[config.mk]
export PLATFORM = ihp-sg13g2
export DESIGN_NAME = pkt_mux_rr_flat
export DESIGN_NICKNAME = d
export VERILOG_FILES = /design/src/rtl/pkt_mux_rr_if.sv /design/src/rtl/pkt_mux_rr.sv /design/src/flat_wrapper.sv
export SDC_FILE = /design/constraint.sdc
export NUM_CORES = 1
export LEC_CHECK = 0
export BUFFER_PORTS_ARGS = -buffer_cell sg13g2_buf_2
export CORE_ASPECT_RATIO = 1.25
export CORE_UTILIZATION = 45
export DETAILED_ROUTE_END_ITERATION = 10
export PLACE_DENSITY = 0.79
export SETUP_SLACK_MARGIN = 0.3
export SYNTH_ARGS = -nofsm -noshare
export SYNTH_HDL_FRONTEND = slang
export SYNTH_SLANG_ARGS = --single-unit
[constraint.sdc]
create_clock -name clk -period 3.95 [get_ports clk]
set_input_delay 0.5925 -clock clk [delete_from_list [all_inputs] [get_ports clk]]
set_output_delay 0.5925 -clock clk [all_outputs]
set_load 0.01 [all_outputs]
[src/rtl/pkt_mux_rr_if.sv]
// Flit bus between N input ports, pkt_mux_rr and the output link.
interface pkt_mux_rr_if #(
  parameter int NPORT = 2,
  parameter int DATAW = 67,
  parameter int VCHW  = 2,
  parameter int SELW  = 3
);
  logic [NPORT*DATAW-1:0] idata;
  logic [NPORT-1:0]       ivalid;
  logic [NPORT*VCHW-1:0]  ivch;
  logic [NPORT-1:0]       iready;
  logic                   mode;
  logic [SELW-1:0]        sel;
  logic [DATAW-1:0]       odata;
  logic                   ovalid;
  logic [VCHW-1:0]        ovch;
  logic                   oready;
  logic                   drop;
  logic                   err;

  modport master (
    output idata, ivalid, ivch,
    output mode, sel, oready,
    input  iready, odata, ovalid,
    input  ovch, drop, err
  );

  modport slave (
    input  idata, ivalid, ivch,
    input  mode, sel, oready,
    output iready, odata, ovalid,
    output ovch, drop, err
  );
endinterface

[src/rtl/pkt_mux_rr.sv]
// Packet-aware N:1 flit mux, round-robin or forced select,
// locked HEAD..TAIL, one registered output stage.
module pkt_mux_rr #(
  parameter int NPORT = 2,
  parameter int DATAW = 67,
  parameter int TYPEW = 3,
  parameter int VCHW  = 2,
  parameter int SELW  = 3
) (
  input  logic        clk,
  input  logic        rst_,
  pkt_mux_rr_if.slave bus
);
  localparam logic [TYPEW-1:0] T_HEAD = TYPEW'(1);
  localparam logic [TYPEW-1:0] T_TAIL = TYPEW'(3);

  typedef enum logic {IDLE, LOCKED} state_e;

  state_e           state_q;
  logic [SELW-1:0]  rr_ptr_q;
  logic [SELW-1:0]  owner_q;
  logic [DATAW-1:0] odata_q;
  logic [VCHW-1:0]  ovch_q;
  logic             ovalid_q;
  logic             drop_q;
  logic             err_q;

  logic             out_free;
  logic [NPORT-1:0] is_head;
  logic [NPORT-1:0] elig;
  logic [NPORT-1:0] cand;
  logic [NPORT-1:0] rdy;
  logic             found;
  logic             acc;
  logic             drop_d;
  logic [SELW-1:0]  gnt;
  logic [SELW-1:0]  port;
  logic [DATAW-1:0] flit;
  logic [VCHW-1:0]  vch;

  always_comb begin
    out_free = !ovalid_q || bus.oready;
    for (int p = 0; p < NPORT; p++) begin
      is_head[p] =
        bus.idata[p*DATAW+DATAW-TYPEW +: TYPEW]
        == T_HEAD;
      elig[p] = !bus.mode
             || (bus.sel == SELW'(p));
      cand[p] = bus.ivalid[p] && is_head[p]
             && elig[p];
    end
  end

  // First HEAD candidate after rr_ptr, wrapping.
  always_comb begin
    found = 1'b0;
    gnt   = '0;
    for (int k = 1; k <= NPORT; k++) begin
      for (int p = 0; p < NPORT; p++) begin
        if (!found && cand[p]
            && p == (int'(rr_ptr_q) + k) % NPORT) begin
          found = 1'b1;
          gnt   = SELW'(p);
        end
      end
    end
  end

  always_comb begin
    rdy    = '0;
    drop_d = 1'b0;
    acc    = 1'b0;
    port   = owner_q;
    if (state_q == IDLE) begin
      port = gnt;
      acc  = found && out_free;
      for (int p = 0; p < NPORT; p++) begin
        if (bus.ivalid[p] && !is_head[p]
            && elig[p]) begin
          rdy[p] = 1'b1;
          drop_d = 1'b1;
        end
        if (found && SELW'(p) == gnt)
          rdy[p] = out_free;
      end
    end else begin
      for (int p = 0; p < NPORT; p++) begin
        if (SELW'(p) == owner_q) begin
          rdy[p] = out_free;
          acc    = out_free && bus.ivalid[p];
        end
      end
    end
    flit = '0;
    vch  = '0;
    for (int p = 0; p < NPORT; p++) begin
      if (SELW'(p) == port) begin
        flit = bus.idata[p*DATAW +: DATAW];
        vch  = bus.ivch[p*VCHW +: VCHW];
      end
    end
  end

  always_ff @(posedge clk or negedge rst_) begin
    if (!rst_) begin
      state_q  <= IDLE;
      rr_ptr_q <= SELW'(NPORT - 1);
      owner_q  <= '0;
      odata_q  <= '0;
      ovch_q   <= '0;
      ovalid_q <= 1'b0;
      drop_q   <= 1'b0;
      err_q    <= 1'b0;
    end else begin
      drop_q <= drop_d;
      err_q  <= 1'b0;
      if (acc) begin
        odata_q  <= flit;
        ovch_q   <= vch;
        ovalid_q <= 1'b1;
      end else if (out_free) begin
        ovalid_q <= 1'b0;
      end
      unique case (state_q)
        IDLE: begin
          if (acc) begin
            owner_q <= gnt;
            state_q <= LOCKED;
          end
        end
        LOCKED: begin
          if (acc) begin
            if (flit[DATAW-1 -: TYPEW] == T_TAIL) begin
              state_q  <= IDLE;
              rr_ptr_q <= owner_q;
            end else if (flit[DATAW-1 -: TYPEW]
                         == T_HEAD) begin
              err_q <= 1'b1;
            end
          end
        end
      endcase
    end
  end

  assign bus.iready = rst_ ? rdy : '0;
  assign bus.odata  = odata_q;
  assign bus.ovch   = ovch_q;
  assign bus.ovalid = ovalid_q;
  assign bus.drop   = drop_q;
  assign bus.err    = err_q;
endmodule

[src/flat_wrapper.sv]
// flat-port wrapper written by rule: the top's interface ports become plain ports
module pkt_mux_rr_flat 
#(
  parameter int NPORT = 2,
  parameter int DATAW = 67,
  parameter int TYPEW = 3,
  parameter int VCHW  = 2,
  parameter int SELW  = 3
)
  (clk, rst_, bus_idata, bus_ivalid, bus_ivch, bus_mode, bus_sel, bus_oready, bus_iready, bus_odata, bus_ovalid, bus_ovch, bus_drop, bus_err);
  pkt_mux_rr_if #(.NPORT(NPORT), .DATAW(DATAW), .VCHW(VCHW), .SELW(SELW)) bus_i ();
  input  logic clk;
  input  logic rst_;
  input wire logic [$bits(bus_i.idata)-1:0] bus_idata;
  input wire logic [$bits(bus_i.ivalid)-1:0] bus_ivalid;
  input wire logic [$bits(bus_i.ivch)-1:0] bus_ivch;
  input wire logic [$bits(bus_i.mode)-1:0] bus_mode;
  input wire logic [$bits(bus_i.sel)-1:0] bus_sel;
  input wire logic [$bits(bus_i.oready)-1:0] bus_oready;
  output wire logic [$bits(bus_i.iready)-1:0] bus_iready;
  output wire logic [$bits(bus_i.odata)-1:0] bus_odata;
  output wire logic [$bits(bus_i.ovalid)-1:0] bus_ovalid;
  output wire logic [$bits(bus_i.ovch)-1:0] bus_ovch;
  output wire logic [$bits(bus_i.drop)-1:0] bus_drop;
  output wire logic [$bits(bus_i.err)-1:0] bus_err;
  assign bus_i.idata = bus_idata;
  assign bus_i.ivalid = bus_ivalid;
  assign bus_i.ivch = bus_ivch;
  assign bus_i.mode = bus_mode;
  assign bus_i.sel = bus_sel;
  assign bus_i.oready = bus_oready;
  assign bus_iready = bus_i.iready;
  assign bus_odata = bus_i.odata;
  assign bus_ovalid = bus_i.ovalid;
  assign bus_ovch = bus_i.ovch;
  assign bus_drop = bus_i.drop;
  assign bus_err = bus_i.err;
  pkt_mux_rr #(.NPORT(NPORT), .DATAW(DATAW), .TYPEW(TYPEW), .VCHW(VCHW), .SELW(SELW)) u_core (.clk(clk), .rst_(rst_), .bus(bus_i));
endmodule
==> results by group, run 1 <==
Status
  • Status: finished, violations left
  • Failing checks: fanout limit

STA
  • Clock Skew: 0.00835 ns
  • Tmin final: 2.27 ns
  • Tcrit/Tclk final: 57.6%
  • Total Neg Setup Slack: 0 ns
  • Pins over their fanout limit: 1
  • RSZ-0062 raised after global routing: false
  • Final-report hold violation count: 0
  • Max Transition Viols Final: 0
  • Peak Freq: 440 MHz
  • Slew HR: 89.9%
  • Slew at the pin closest to its max-slew limit: 0.253 ns
  • # setup viols final: 0

Global routing
  • Grt ovf: 0
  • Antenna violations before repair: 0
  • Vias in the first global route: 3,379
  • First-pass GRT wire length: 24,200 microns
  • GRT Resource Usage Total: 8.60%
  • Largest net degree at the start of global routing: 17

Power
  • Sequential share of power: 49.1%
  • Switch Pwr: 823 uW
  • Peak supply drop: 3060 uV
  • Internal power: 2570 uW
  • Sw Ratio: 24.2%
  • Comb pwr share: 36.0%
  • Pwr Density: 363 nW/um^2
  • Clk pwr share: 15.0%
  • P_leak: 0.430 uW

Critical path
  • Worst Path Max Fanout: 7
  • Setup CP Type: in2out
  • Crit path DAT: 1.68 ns
  • Worst setup EP type: output port
  • Crit-path slowest cell: buf_1
  • R2r setup slk: 2.20 ns
  • CP peak stage delay: 0.18 ns
  • Critical Path Start Type: input pin
  • Critical Path, Cell by Cell: buf_2 -> nor2b_2 -> nand4_1 -> a221oi_1 -> nor2_1 -> buf_1 -> o21ai_1 -> and2_1 -> buf_2
  • Worst Path Required: 3.36 ns
  • Cell mode on critical path: buf_2

Min path
  • Hold Crit Class: reg2reg

Layout
  • Share of post-route cells with drive strength above 1: 43.7%
  • Syn-to-layout area delta: 34.0%
  • Finished Cell Area: 9360 sq um
  • Final net count: 695
  • ANT cells: 0
  • Commonest non-fill, non-tap cell in the layout: buf_2
  • Most frequent cells in the layout: buf_2 (220), mux2_1 (134), dfrbpq_1 (75)

Synthesis
  • Mapped Cells: 294
  • Largest area contributor in the netlist: dfrbpq_1
  • Main area contributors after synthesis: dfrbpq_1 (53%), mux2_1 (35%), buf_4 (2.5%)
  • Multiplexer area fraction after synthesis: 34.8%
  • Yosys reg bits: 75
  • Yosys top cell area share: 52.6%
  • Fraction of the mapped netlist area in simple logic gates: 5.17%
  • Synth warn: 1
  • Syn nets: 441
  • Average size of a mapped cell: 23.8 sq um
  • XOR/XNOR share of the synthesized area: 0%
  • Sequential-to-total area share from yosys stat: 52.6%
  • Largest family of logic cells by synthesized area: multiplexers
  • Post-synth cell types: 26
  • Complex-gate fraction of the synthesized area: 3.09%
  • Mapped cell area: 6990 sq um

Detailed routing
  • Vias: 3,054
  • Initial drt markers: 89
  • ANT nets after route: 0
  • Pre-antenna DRT Iters: 4
  • DR WL/cell: 29.5 microns
  • DR DRC count: 0
  • Vias per cell: 5.54
  • Total Wirelength: 16,300 microns

Floorplanning
  • Die ar.: 25,500 sq um
  • Die Span Y: 174 microns
  • Starting density of the core: 46.3%
  • Core Rows: 36
  • Die X-Extent: 146 microns
  • Total core area: 15,100 sq um
  • Num tapcells: 0
  • Top Ports: 221

CTS
  • Clock Latency Late Sink: 0.34 ns
  • Clock Path Buffers: 2
  • Post_cts resized: 0
  • Setup bufs post-CTS: 0
  • TritonCTS clock tree: built
  • Worst-path clk slew: 0.03 ns
  • H-tree Lvls: 4
  • Number of clock sinks: 75
  • Clock buffer count from CTS: 17
  • Root Buffer: buf_4
  • # hold bufs at CTS: 0

Place
  • Port Buffers: 220
  • DP Area: 8940 sq um
  • DP HPWL: 13,700 microns
  • Routability cong.: 0.560

Run
  • Maxcap violations: 0
## registers in the layout, summed over array words and instances, names as in the netlist
register	count
u_core.state_q	1
u_core.bus.err	1
u_core.rr_ptr_q	1
u_core.bus.ovch	2
u_core.bus.ovalid	1
u_core.bus.drop	1
u_core.bus.odata	67
u_core.owner_q	1
## cells in the mapped netlist, drive strengths merged
library cell and instances:
nor4 1, nor2b 2, nand2b 5, and2 4, a21o 3, a21oi 6
nand2 11, mux2 134, nand4 2, nor2 8, or2 3, dfrbpq 75
inv 6, buf 17, a221oi 1, nand3 1, or3 1, o21ai 9
a22oi 2, nor3 3
## layer usage
metal | global-route usage (%) | wire length, microns | share of wire [%] | vias to the layer above
Metal5 | 0 | 0 | 0 | -
Metal4 | 0 | 170 | 1.0 | 0
Metal3 | 12.4 | 6620 | 41 | 26
Metal2 | 23.3 | 9480 | 58 | 1406
Metal1 | - | - | - | 1622
## kinds of logic after synthesis
family,count (synthesis)
flops,75
buf+inv,23
compound gates,21
simple gates,41
mux,134
## cell type report
type	instances	area [sq um]
inverter	6	34.5
multi-input combinational	196	3010
clock buffer	17	392
fill	758	5720
timing repair buffer	252	2230
clock inverter	5	27.2
sequential	75	3670
## power groups by stage
| stage | registers (uW) | clock network [uW] | logic [uW] |
|---|---|---|---|
| after floorplan | 1730 | 0 | 751 |
| after global placement | 1670 | 0 | 1220 |
| after detailed placement | 1680 | 0 | 1230 |
| after CTS | 1670 | 517 | 1240 |
| after global routing | 1700 | 551 | 1320 |
| final | 1670 | 508 | 1220 |
## worst paths after layout
check                                                      start                               end  depth (start not counted)
worst max-delay path                              bus_idata[131]                     bus_iready[1]                          9
worst min-delay path            u_core.bus.odata[65]$_DFFE_PN0P_  u_core.bus.odata[65]$_DFFE_PN0P_                          2
worst max register to register          u_core.state_q$_DFF_PN0_  u_core.bus.odata[32]$_DFFE_PN0P_                          9
worst min register to register  u_core.bus.odata[65]$_DFFE_PN0P_  u_core.bus.odata[65]$_DFFE_PN0P_                          2
max in group asynchronous                                   rst_  u_core.bus.odata[13]$_DFFE_PN0P_                          5
min in group asynchronous                                   rst_  u_core.bus.odata[51]$_DFFE_PN0P_                          2
## metrics by stage
| stage | total power, uW | utilization (%) | cells | worst slack, ns | hold WS (ns) |
|---|---|---|---|---|---|
| after floorplan | 2480 | - | 294 | 1.89 | 0.287 |
| after CTS | 3430 | 62.1 | 551 | 1.63 | 0.293 |
| final | 3400 | 62.1 | 551 | 1.68 | 0.287 |
| after global placement | 2890 | 59.3 | 529 | 1.69 | 0.276 |
| after detailed placement | 2920 | 59.3 | 529 | 1.61 | 0.283 |
| after global routing | 3570 | 62.1 | 551 | 1.52 | 0.316 |
## worst max-delay path, delay by kind of cell
family / cells / cell delay (ns)
AO/OA/AOI/OAI: 2 / 0.29
buffers and inverters: 3 / 0.32
AND/OR/NAND/NOR: 4 / 0.48
(Power assumes the default switching activity.)
==> run 2, diff against run 1 <==
- ABC_AREA: not set -> 1
- PLACE_DENSITY: 0.79 -> 0.78
- clock period: 3.95 -> 2.1 ns (I/O delays scaled with it)
==> run 2 against run 1 <==
The flow still finishes with violations (fanout limit); first-iteration DRC count rose by 90%; clock-buffer cell count stayed put; area after synthesis increased by 1.9%; sequential power grew 83%; highest routed layer unchanged.
==> results by group, run 2 <==
Synthesis
  • Post-synth top flop: dfrbpq_1
  • Mapped cell area: 7120 sq um
  • Main area contributors after synthesis: dfrbpq_1 (52%), a22oi_1 (10%), nand2_1 (8.9%)
  • Synth warn: 1
  • Sequential-to-total area share from yosys stat: 51.6%
  • Mapped Cells: 439
  • Most frequent cells after synthesis: nand2_1 (87), inv_1 (76), dfrbpq_1 (75), a22oi_1 (66), a21oi_1 (41)
  • Syn nets: 586
  • Top-count cell post-synth: nand2_1
  • Yosys top cell area share: 51.6%
  • Post-synth cell types: 26
  • Largest area contributor in the netlist: dfrbpq_1
  • Average size of a mapped cell: 16.2 sq um
  • Yosys reg bits: 75

Layout
  • Final net count: 855
  • Share of post-route cells with drive strength above 1: 40.9%
  • Syn-to-layout area delta: 33.1%
  • ANT cells: 0
  • Largest register FFs: 67
  • Commonest non-fill, non-tap cell in the layout: buf_2
  • Most frequent cells in the layout: buf_2 (231), nand2_1 (87), inv_1 (81)

CTS
  • Clock buffer count from CTS: 17
  • Clock Latency Late Sink: 0.33 ns
  • H-tree Lvls: 4
  • Setup bufs post-CTS: 0
  • Number of clock sinks: 75
  • TritonCTS clock tree: built
  • Post_cts resized: 0
  • Clock Path Buffers: 2
  • Worst-path clk slew: 0.03 ns
  • # hold bufs at CTS: 0
  • Root Buffer: buf_4

Global routing
  • First-pass GRT wire length: 28,000 microns
  • GRT Resource Usage Total: 9.76%
  • Antenna violations before repair: 0
  • Vias in the first global route: 4,030
  • Grt ovf: 0
  • Largest net degree at the start of global routing: 17

Floorplanning
  • Die X-Extent: 148 microns
  • Die ar.: 25,900 sq um
  • Num tapcells: 0
  • Total core area: 15,200 sq um
  • Die Span Y: 176 microns
  • Core Rows: 36
  • Starting density of the core: 46.8%
  • Top Ports: 221

Detailed routing
  • DR DRC count: 0
  • Vias: 3,906
  • Initial drt markers: 169
  • ANT nets after route: 0
  • Vias per cell: 5.49
  • DR WL/cell: 26.5 microns
  • Total Wirelength: 18,800 microns
  • Pre-antenna DRT Iters: 4

STA
  • Tmin final: 1.67 ns
  • Final WS setup: 0.434 ns
  • RSZ-0062 raised after global routing: false
  • Final-report hold violation count: 0
  • Tcrit/Tclk final: 79.4%
  • Clock Skew: 0.00349 ns
  • Pins over their fanout limit: 1
  • Slew at the pin closest to its max-slew limit: 0.237 ns
  • Total Neg Setup Slack: 0 ns
  • Max Transition Viols Final: 0
  • Slew HR: 90.5%
  • Peak Freq: 600 MHz
  • # setup viols final: 0

Power
  • Comb pwr share: 31.9%
  • Clk pwr share: 16.2%
  • Sequential share of power: 51.9%
  • Total power: 5890 uW
  • Pwr Density: 621 nW/um^2
  • Peak supply drop: 12,700 uV
  • Switch Pwr: 1660 uW
  • Internal power: 4230 uW
  • Sw Ratio: 28.2%
  • P_leak: 0.415 uW

Critical path
  • Worst Path Required: 1.78 ns
  • CP peak stage delay: 0.19 ns
  • CP top delay family: simple AND/OR/NAND/NOR gates
  • RR Startpoint: u_core.state_q$_DFF_PN0_
  • Crit path DAT: 1.35 ns
  • Critical Path Start Type: input pin
  • Worst Path Max Fanout: 8
  • Reg2reg end: u_core.bus.odata[38]$_DFFE_PN0P_
  • Setup CP Type: in2out
  • R2r setup slk: 0.68 ns
  • Worst setup EP type: output port
  • Critical Path, Cell by Cell: buf_2 -> nor2_2 -> nand2_2 -> nand2_2 -> nand3_1 -> inv_1 -> nand3_1 -> nand2_2 -> inv_8 -> nand2_1 -> a21oi_1 -> buf_2
  • Levels on crit path: 12
  • Count of buffer and inverter cells on the critical path: 4
  • Cell mode on critical path: nand2_2
  • Crit-path slowest cell: nand3_1
  • Worst Reg2Reg Path Length in Cells: 7

Place
  • DP HPWL: 15,900 microns
  • Setup WS pre-CTS: 0.328 ns
  • Port Buffers: 220
  • Routability cong.: 0.593

Run
  • Maxcap violations: 0

Min path
  • Hold Crit Class: in2reg
  • Hold_sp: bus_idata[77]
  • WHS Path Cells: 3
  • WHS Endpoint: u_core.bus.odata[10]$_DFFE_PN0P_

Status
  • Status: finished, violations left
  • Failing checks: fanout limit
==> run 2: worst register-to-register path: cells and delay by family, from the launching register on <==
family,cells,stage delay (ns)
flops,1,0.24
compound gates,1,0.12
buf+inv,3,0.47
simple gates,3,0.47
==> run 2: power by group through the flow <==
stage	clock [uW]	combinational, uW	sequential [uW]
after global placement	0	1840	3060
after floorplan	0	939	3160
after CTS	973	1890	3060
after global routing	1030	2070	3110
final	954	1880	3060
after detailed placement	0	1890	3080
==> run 2: worst max path at each step <==
| stage | end | slack [ns] | startpoint |
|---|---|---|---|
| 5_1_grt | bus_iready[0] | 0.36 | bus_sel[2] |
| 3_5_place_dp | u_core.bus.odata[38]$_DFFE_PN0P_ | 0.33 | bus_sel[2] |
| 2_1_floorplan | bus_iready[1] | 0.58 | bus_sel[2] |
| 3_3_place_gp | u_core.bus.odata[37]$_DFFE_PN0P_ | 0.42 | bus_sel[2] |
| 6_report | bus_iready[0] | 0.43 | bus_sel[2] |
| 4_1_cts | bus_iready[0] | 0.45 | bus_sel[2] |
==> run 2: cell type report <==
type                       count  area (sq um)
clock buffer                  17           392
clock inverter                 5          27.2
fill                         833          5740
inverter                      78           443
multi-input combinational    257          2500
sequential                    75          3670
timing repair buffer         279          2440
==> run 2: cell families (layout without fill, tap and decap cells) <==
family                 Yosys count  count (layout)  share of synthesized area [%]
AOI/OAI and AO/OA              138             138                           21.5
and+or+nand+nor                118             118                           13.4
buffers and inverters          107             379                           13.3
DFF                             75              75                           51.6
muxes                            1               1                          0.255
==> run 2: routing by layer <==
layer   up-vias  routed length (microns)  global-route usage, %
Metal4        0                      663                  0.457
Metal5        -                        0                      0
Metal2     1752                    10500                   26.3
Metal1     2058                        -                      -
Metal3       96                     7630                   13.8
==> run 2: metrics by stage <==
stage	utilization [%]	hold slack, ns	area (sq um)	cells
final	62.3	0.156	9480	711
after global routing	62.3	0.122	9480	711
after CTS	62.3	0.142	9480	711
after detailed placement	59.5	0.287	9060	689
after global placement	59.5	0.283	9060	689
after floorplan	-	0.266	7120	439
==> run 3, diff against run 2 <==
- clock period: 2.1 -> 1.7 ns (I/O delays scaled with it)
==> run 3 against run 2 <==
The run still ends with fanout limit unresolved; total power rose by 25%; die area unchanged; clock-buffer cell count unchanged; sequential cell count stayed put; core utilization up 1.7 points; worst hold slack lost 0.064 ns; clock power increased by 24%; worst setup slack got worse by 0.17 ns; critical endpoint is now bus_iready[1].
==> results by group, run 3 (synthesized netlist as in run 2, its figures left out) <==
Min path
  • Hold Crit Class: in2reg
  • Hold_sp: bus_idata[78]
  • WHS Endpoint: u_core.bus.odata[11]$_DFFE_PN0P_
  • WHS Path Cells: 3

Critical path
  • CP peak stage delay: 0.22 ns
  • Critical Path, Cell by Cell: inv_1 -> nand3_1 -> nand2_2 -> buf_8 -> nand2_2 -> a21oi_2 -> buf_2
  • Worst Path Required: 1.44 ns
  • Setup CP Type: reg2out
  • Reg2reg end: u_core.rr_ptr_q[0]$_DFFE_PN1P_
  • Crit path DAT: 1.18 ns
  • R2r setup slk: 0.34 ns
  • Worst setup EP type: output port
  • Crit-path slowest cell: dfrbpq_2
  • Worst Reg2Reg Path Length in Cells: 11
  • Worst Path Max Fanout: 8
  • RR Startpoint: u_core.rr_ptr_q[0]$_DFFE_PN1P_
  • Critical Path Start Type: flip-flop
  • Cell mode on critical path: nand2_2

Floorplanning
  • Total core area: 15,200 sq um
  • Die ar.: 25,900 sq um
  • Num tapcells: 0
  • Top Ports: 221
  • Starting density of the core: 46.8%
  • Core Rows: 36
  • Die Span Y: 176 microns
  • Die X-Extent: 148 microns

Power
  • P_leak: 0.409 uW
  • Pwr Density: 759 nW/um^2
  • Peak supply drop: 17,500 uV

CTS
  • H-tree Lvls: 4
  • Clock buffer count from CTS: 17
  • Worst-path clk slew: 0.03 ns
  • Root Buffer: buf_4
  • Clock Path Buffers: 2
  • TritonCTS clock tree: built
  • Clock Latency Late Sink: 0.33 ns
  • Number of clock sinks: 75
  • # hold bufs at CTS: 0

Detailed routing
  • Vias: 4,064
  • DR DRC count: 0
  • Total Wirelength: 19,300 microns
  • Vias per cell: 5.56
  • Initial drt markers: 247
  • Pre-antenna DRT Iters: 4
  • DR WL/cell: 26.4 microns
  • ANT nets after route: 0

STA
  • Slew at the pin closest to its max-slew limit: 0.238 ns
  • Peak Freq: 695 MHz
  • WHS: 0.0926 ns
  • RSZ-0062 raised after global routing: true
  • Tmin final: 1.44 ns
  • Tcrit/Tclk final: 84.7%
  • Slew HR: 90.5%
  • Final-report hold violation count: 0
  • # setup viols final: 0
  • Max Transition Viols Final: 0
  • Clock Skew: 0.00395 ns
  • Total Neg Setup Slack: 0 ns
  • Pins over their fanout limit: 1

Place
  • DP HPWL: 16,100 microns
  • Port Buffers: 220
  • Routability cong.: 0.590

Global routing
  • First-pass GRT wire length: 28,900 microns
  • Antenna violations before repair: 0
  • Grt ovf: 0
  • Largest net degree at the start of global routing: 17
  • GRT Resource Usage Total: 10.1%
  • Vias in the first global route: 4,095

Layout
  • Largest register FFs: 67
  • Most frequent cells in the layout: buf_2 (238), nand2_1 (85), inv_1 (80)
  • ANT cells: 0
  • Commonest non-fill, non-tap cell in the layout: buf_2
  • Final net count: 875
  • Syn-to-layout area delta: 36.7%
  • Share of post-route cells with drive strength above 1: 42.4%

Status
  • Failing checks: fanout limit
  • Status: finished, violations left

Run
  • Maxcap violations: 0
-- run 3: cell count changes in the layout (fill, tap and decap cells not counted), sizes merged --
cell  delta
buf     +20
-- run 3: timing repair --
item	CTS	global route
setup endpoints to repair	2	47
pin swaps	2	2
resized for setup	7	8
setup buffers	7	5
-- run 3: worst max-delay path: cells and delay by family (launching register included) --
kind	cells	cell delay [ns]
AO/OA/AOI/OAI	1	0.06
buffers and inverters	3	0.27
flip-flops	1	0.22
AND/OR/NAND/NOR	3	0.29
-- run 3: worst max-delay path by stage --
stage	start	endpoint	slack [ns]	cells after the start
final	u_core.state_q$_DFF_PN0_	bus_iready[1]	0.26	7
after global routing	u_core.rr_ptr_q[0]$_DFFE_PN1P_	bus_iready[1]	0.18	8
after CTS	u_core.rr_ptr_q[0]$_DFFE_PN1P_	bus_iready[1]	0.26	8
after detailed placement	bus_sel[2]	u_core.bus.odata[7]$_DFFE_PN0P_	0.05	12
after global placement	bus_sel[2]	bus_iready[1]	0.14	12
after floorplan	bus_sel[2]	bus_iready[1]	0.31	12
-- run 3: where the power goes --
group          total (uW)  internal [uW]  switching [uW]
Combinational        2420           1070            1350
Clock                1180            717             458
Sequential           3790           3510             283
-- run 3: cell type report --
type                    instances  area [sq um]
flip-flops and latches         75          3680
clock inverters                 5          27.2
clock buffers                  17           392
fillers                       810          5480
multi-input cells             257          2520
repair buffers                299          2670
inverters                      78           445
-- run 3: stage by stage --
| step | power [uW] | utilization, % | cell area [sq um] | cells | worst slack [ns] |
|---|---|---|---|---|---|
| 5_1_grt | 7800 | 64.0 | 9740 | 731 | 0.175 |
| 2_1_floorplan | 5070 | - | 7120 | 439 | 0.309 |
| 6_report | 7390 | 64.0 | 9740 | 731 | 0.260 |
| 4_1_cts | 7400 | 63.6 | 9690 | 726 | 0.264 |
| 3_3_place_gp | 6080 | 60.3 | 9180 | 697 | 0.143 |
| 3_5_place_dp | 6180 | 60.3 | 9180 | 697 | 0.0486 |
-- run 3: routing by layer --
metal	part of all wire [%]	routed length, microns	up-vias	GRT usage (%)
Metal5	0.021	4	-	0
Metal4	4.1	790	3	0.352
Metal3	40	7670	133	13.9
Metal2	56	10900	1823	28.1
Metal1	-	-	2105	-
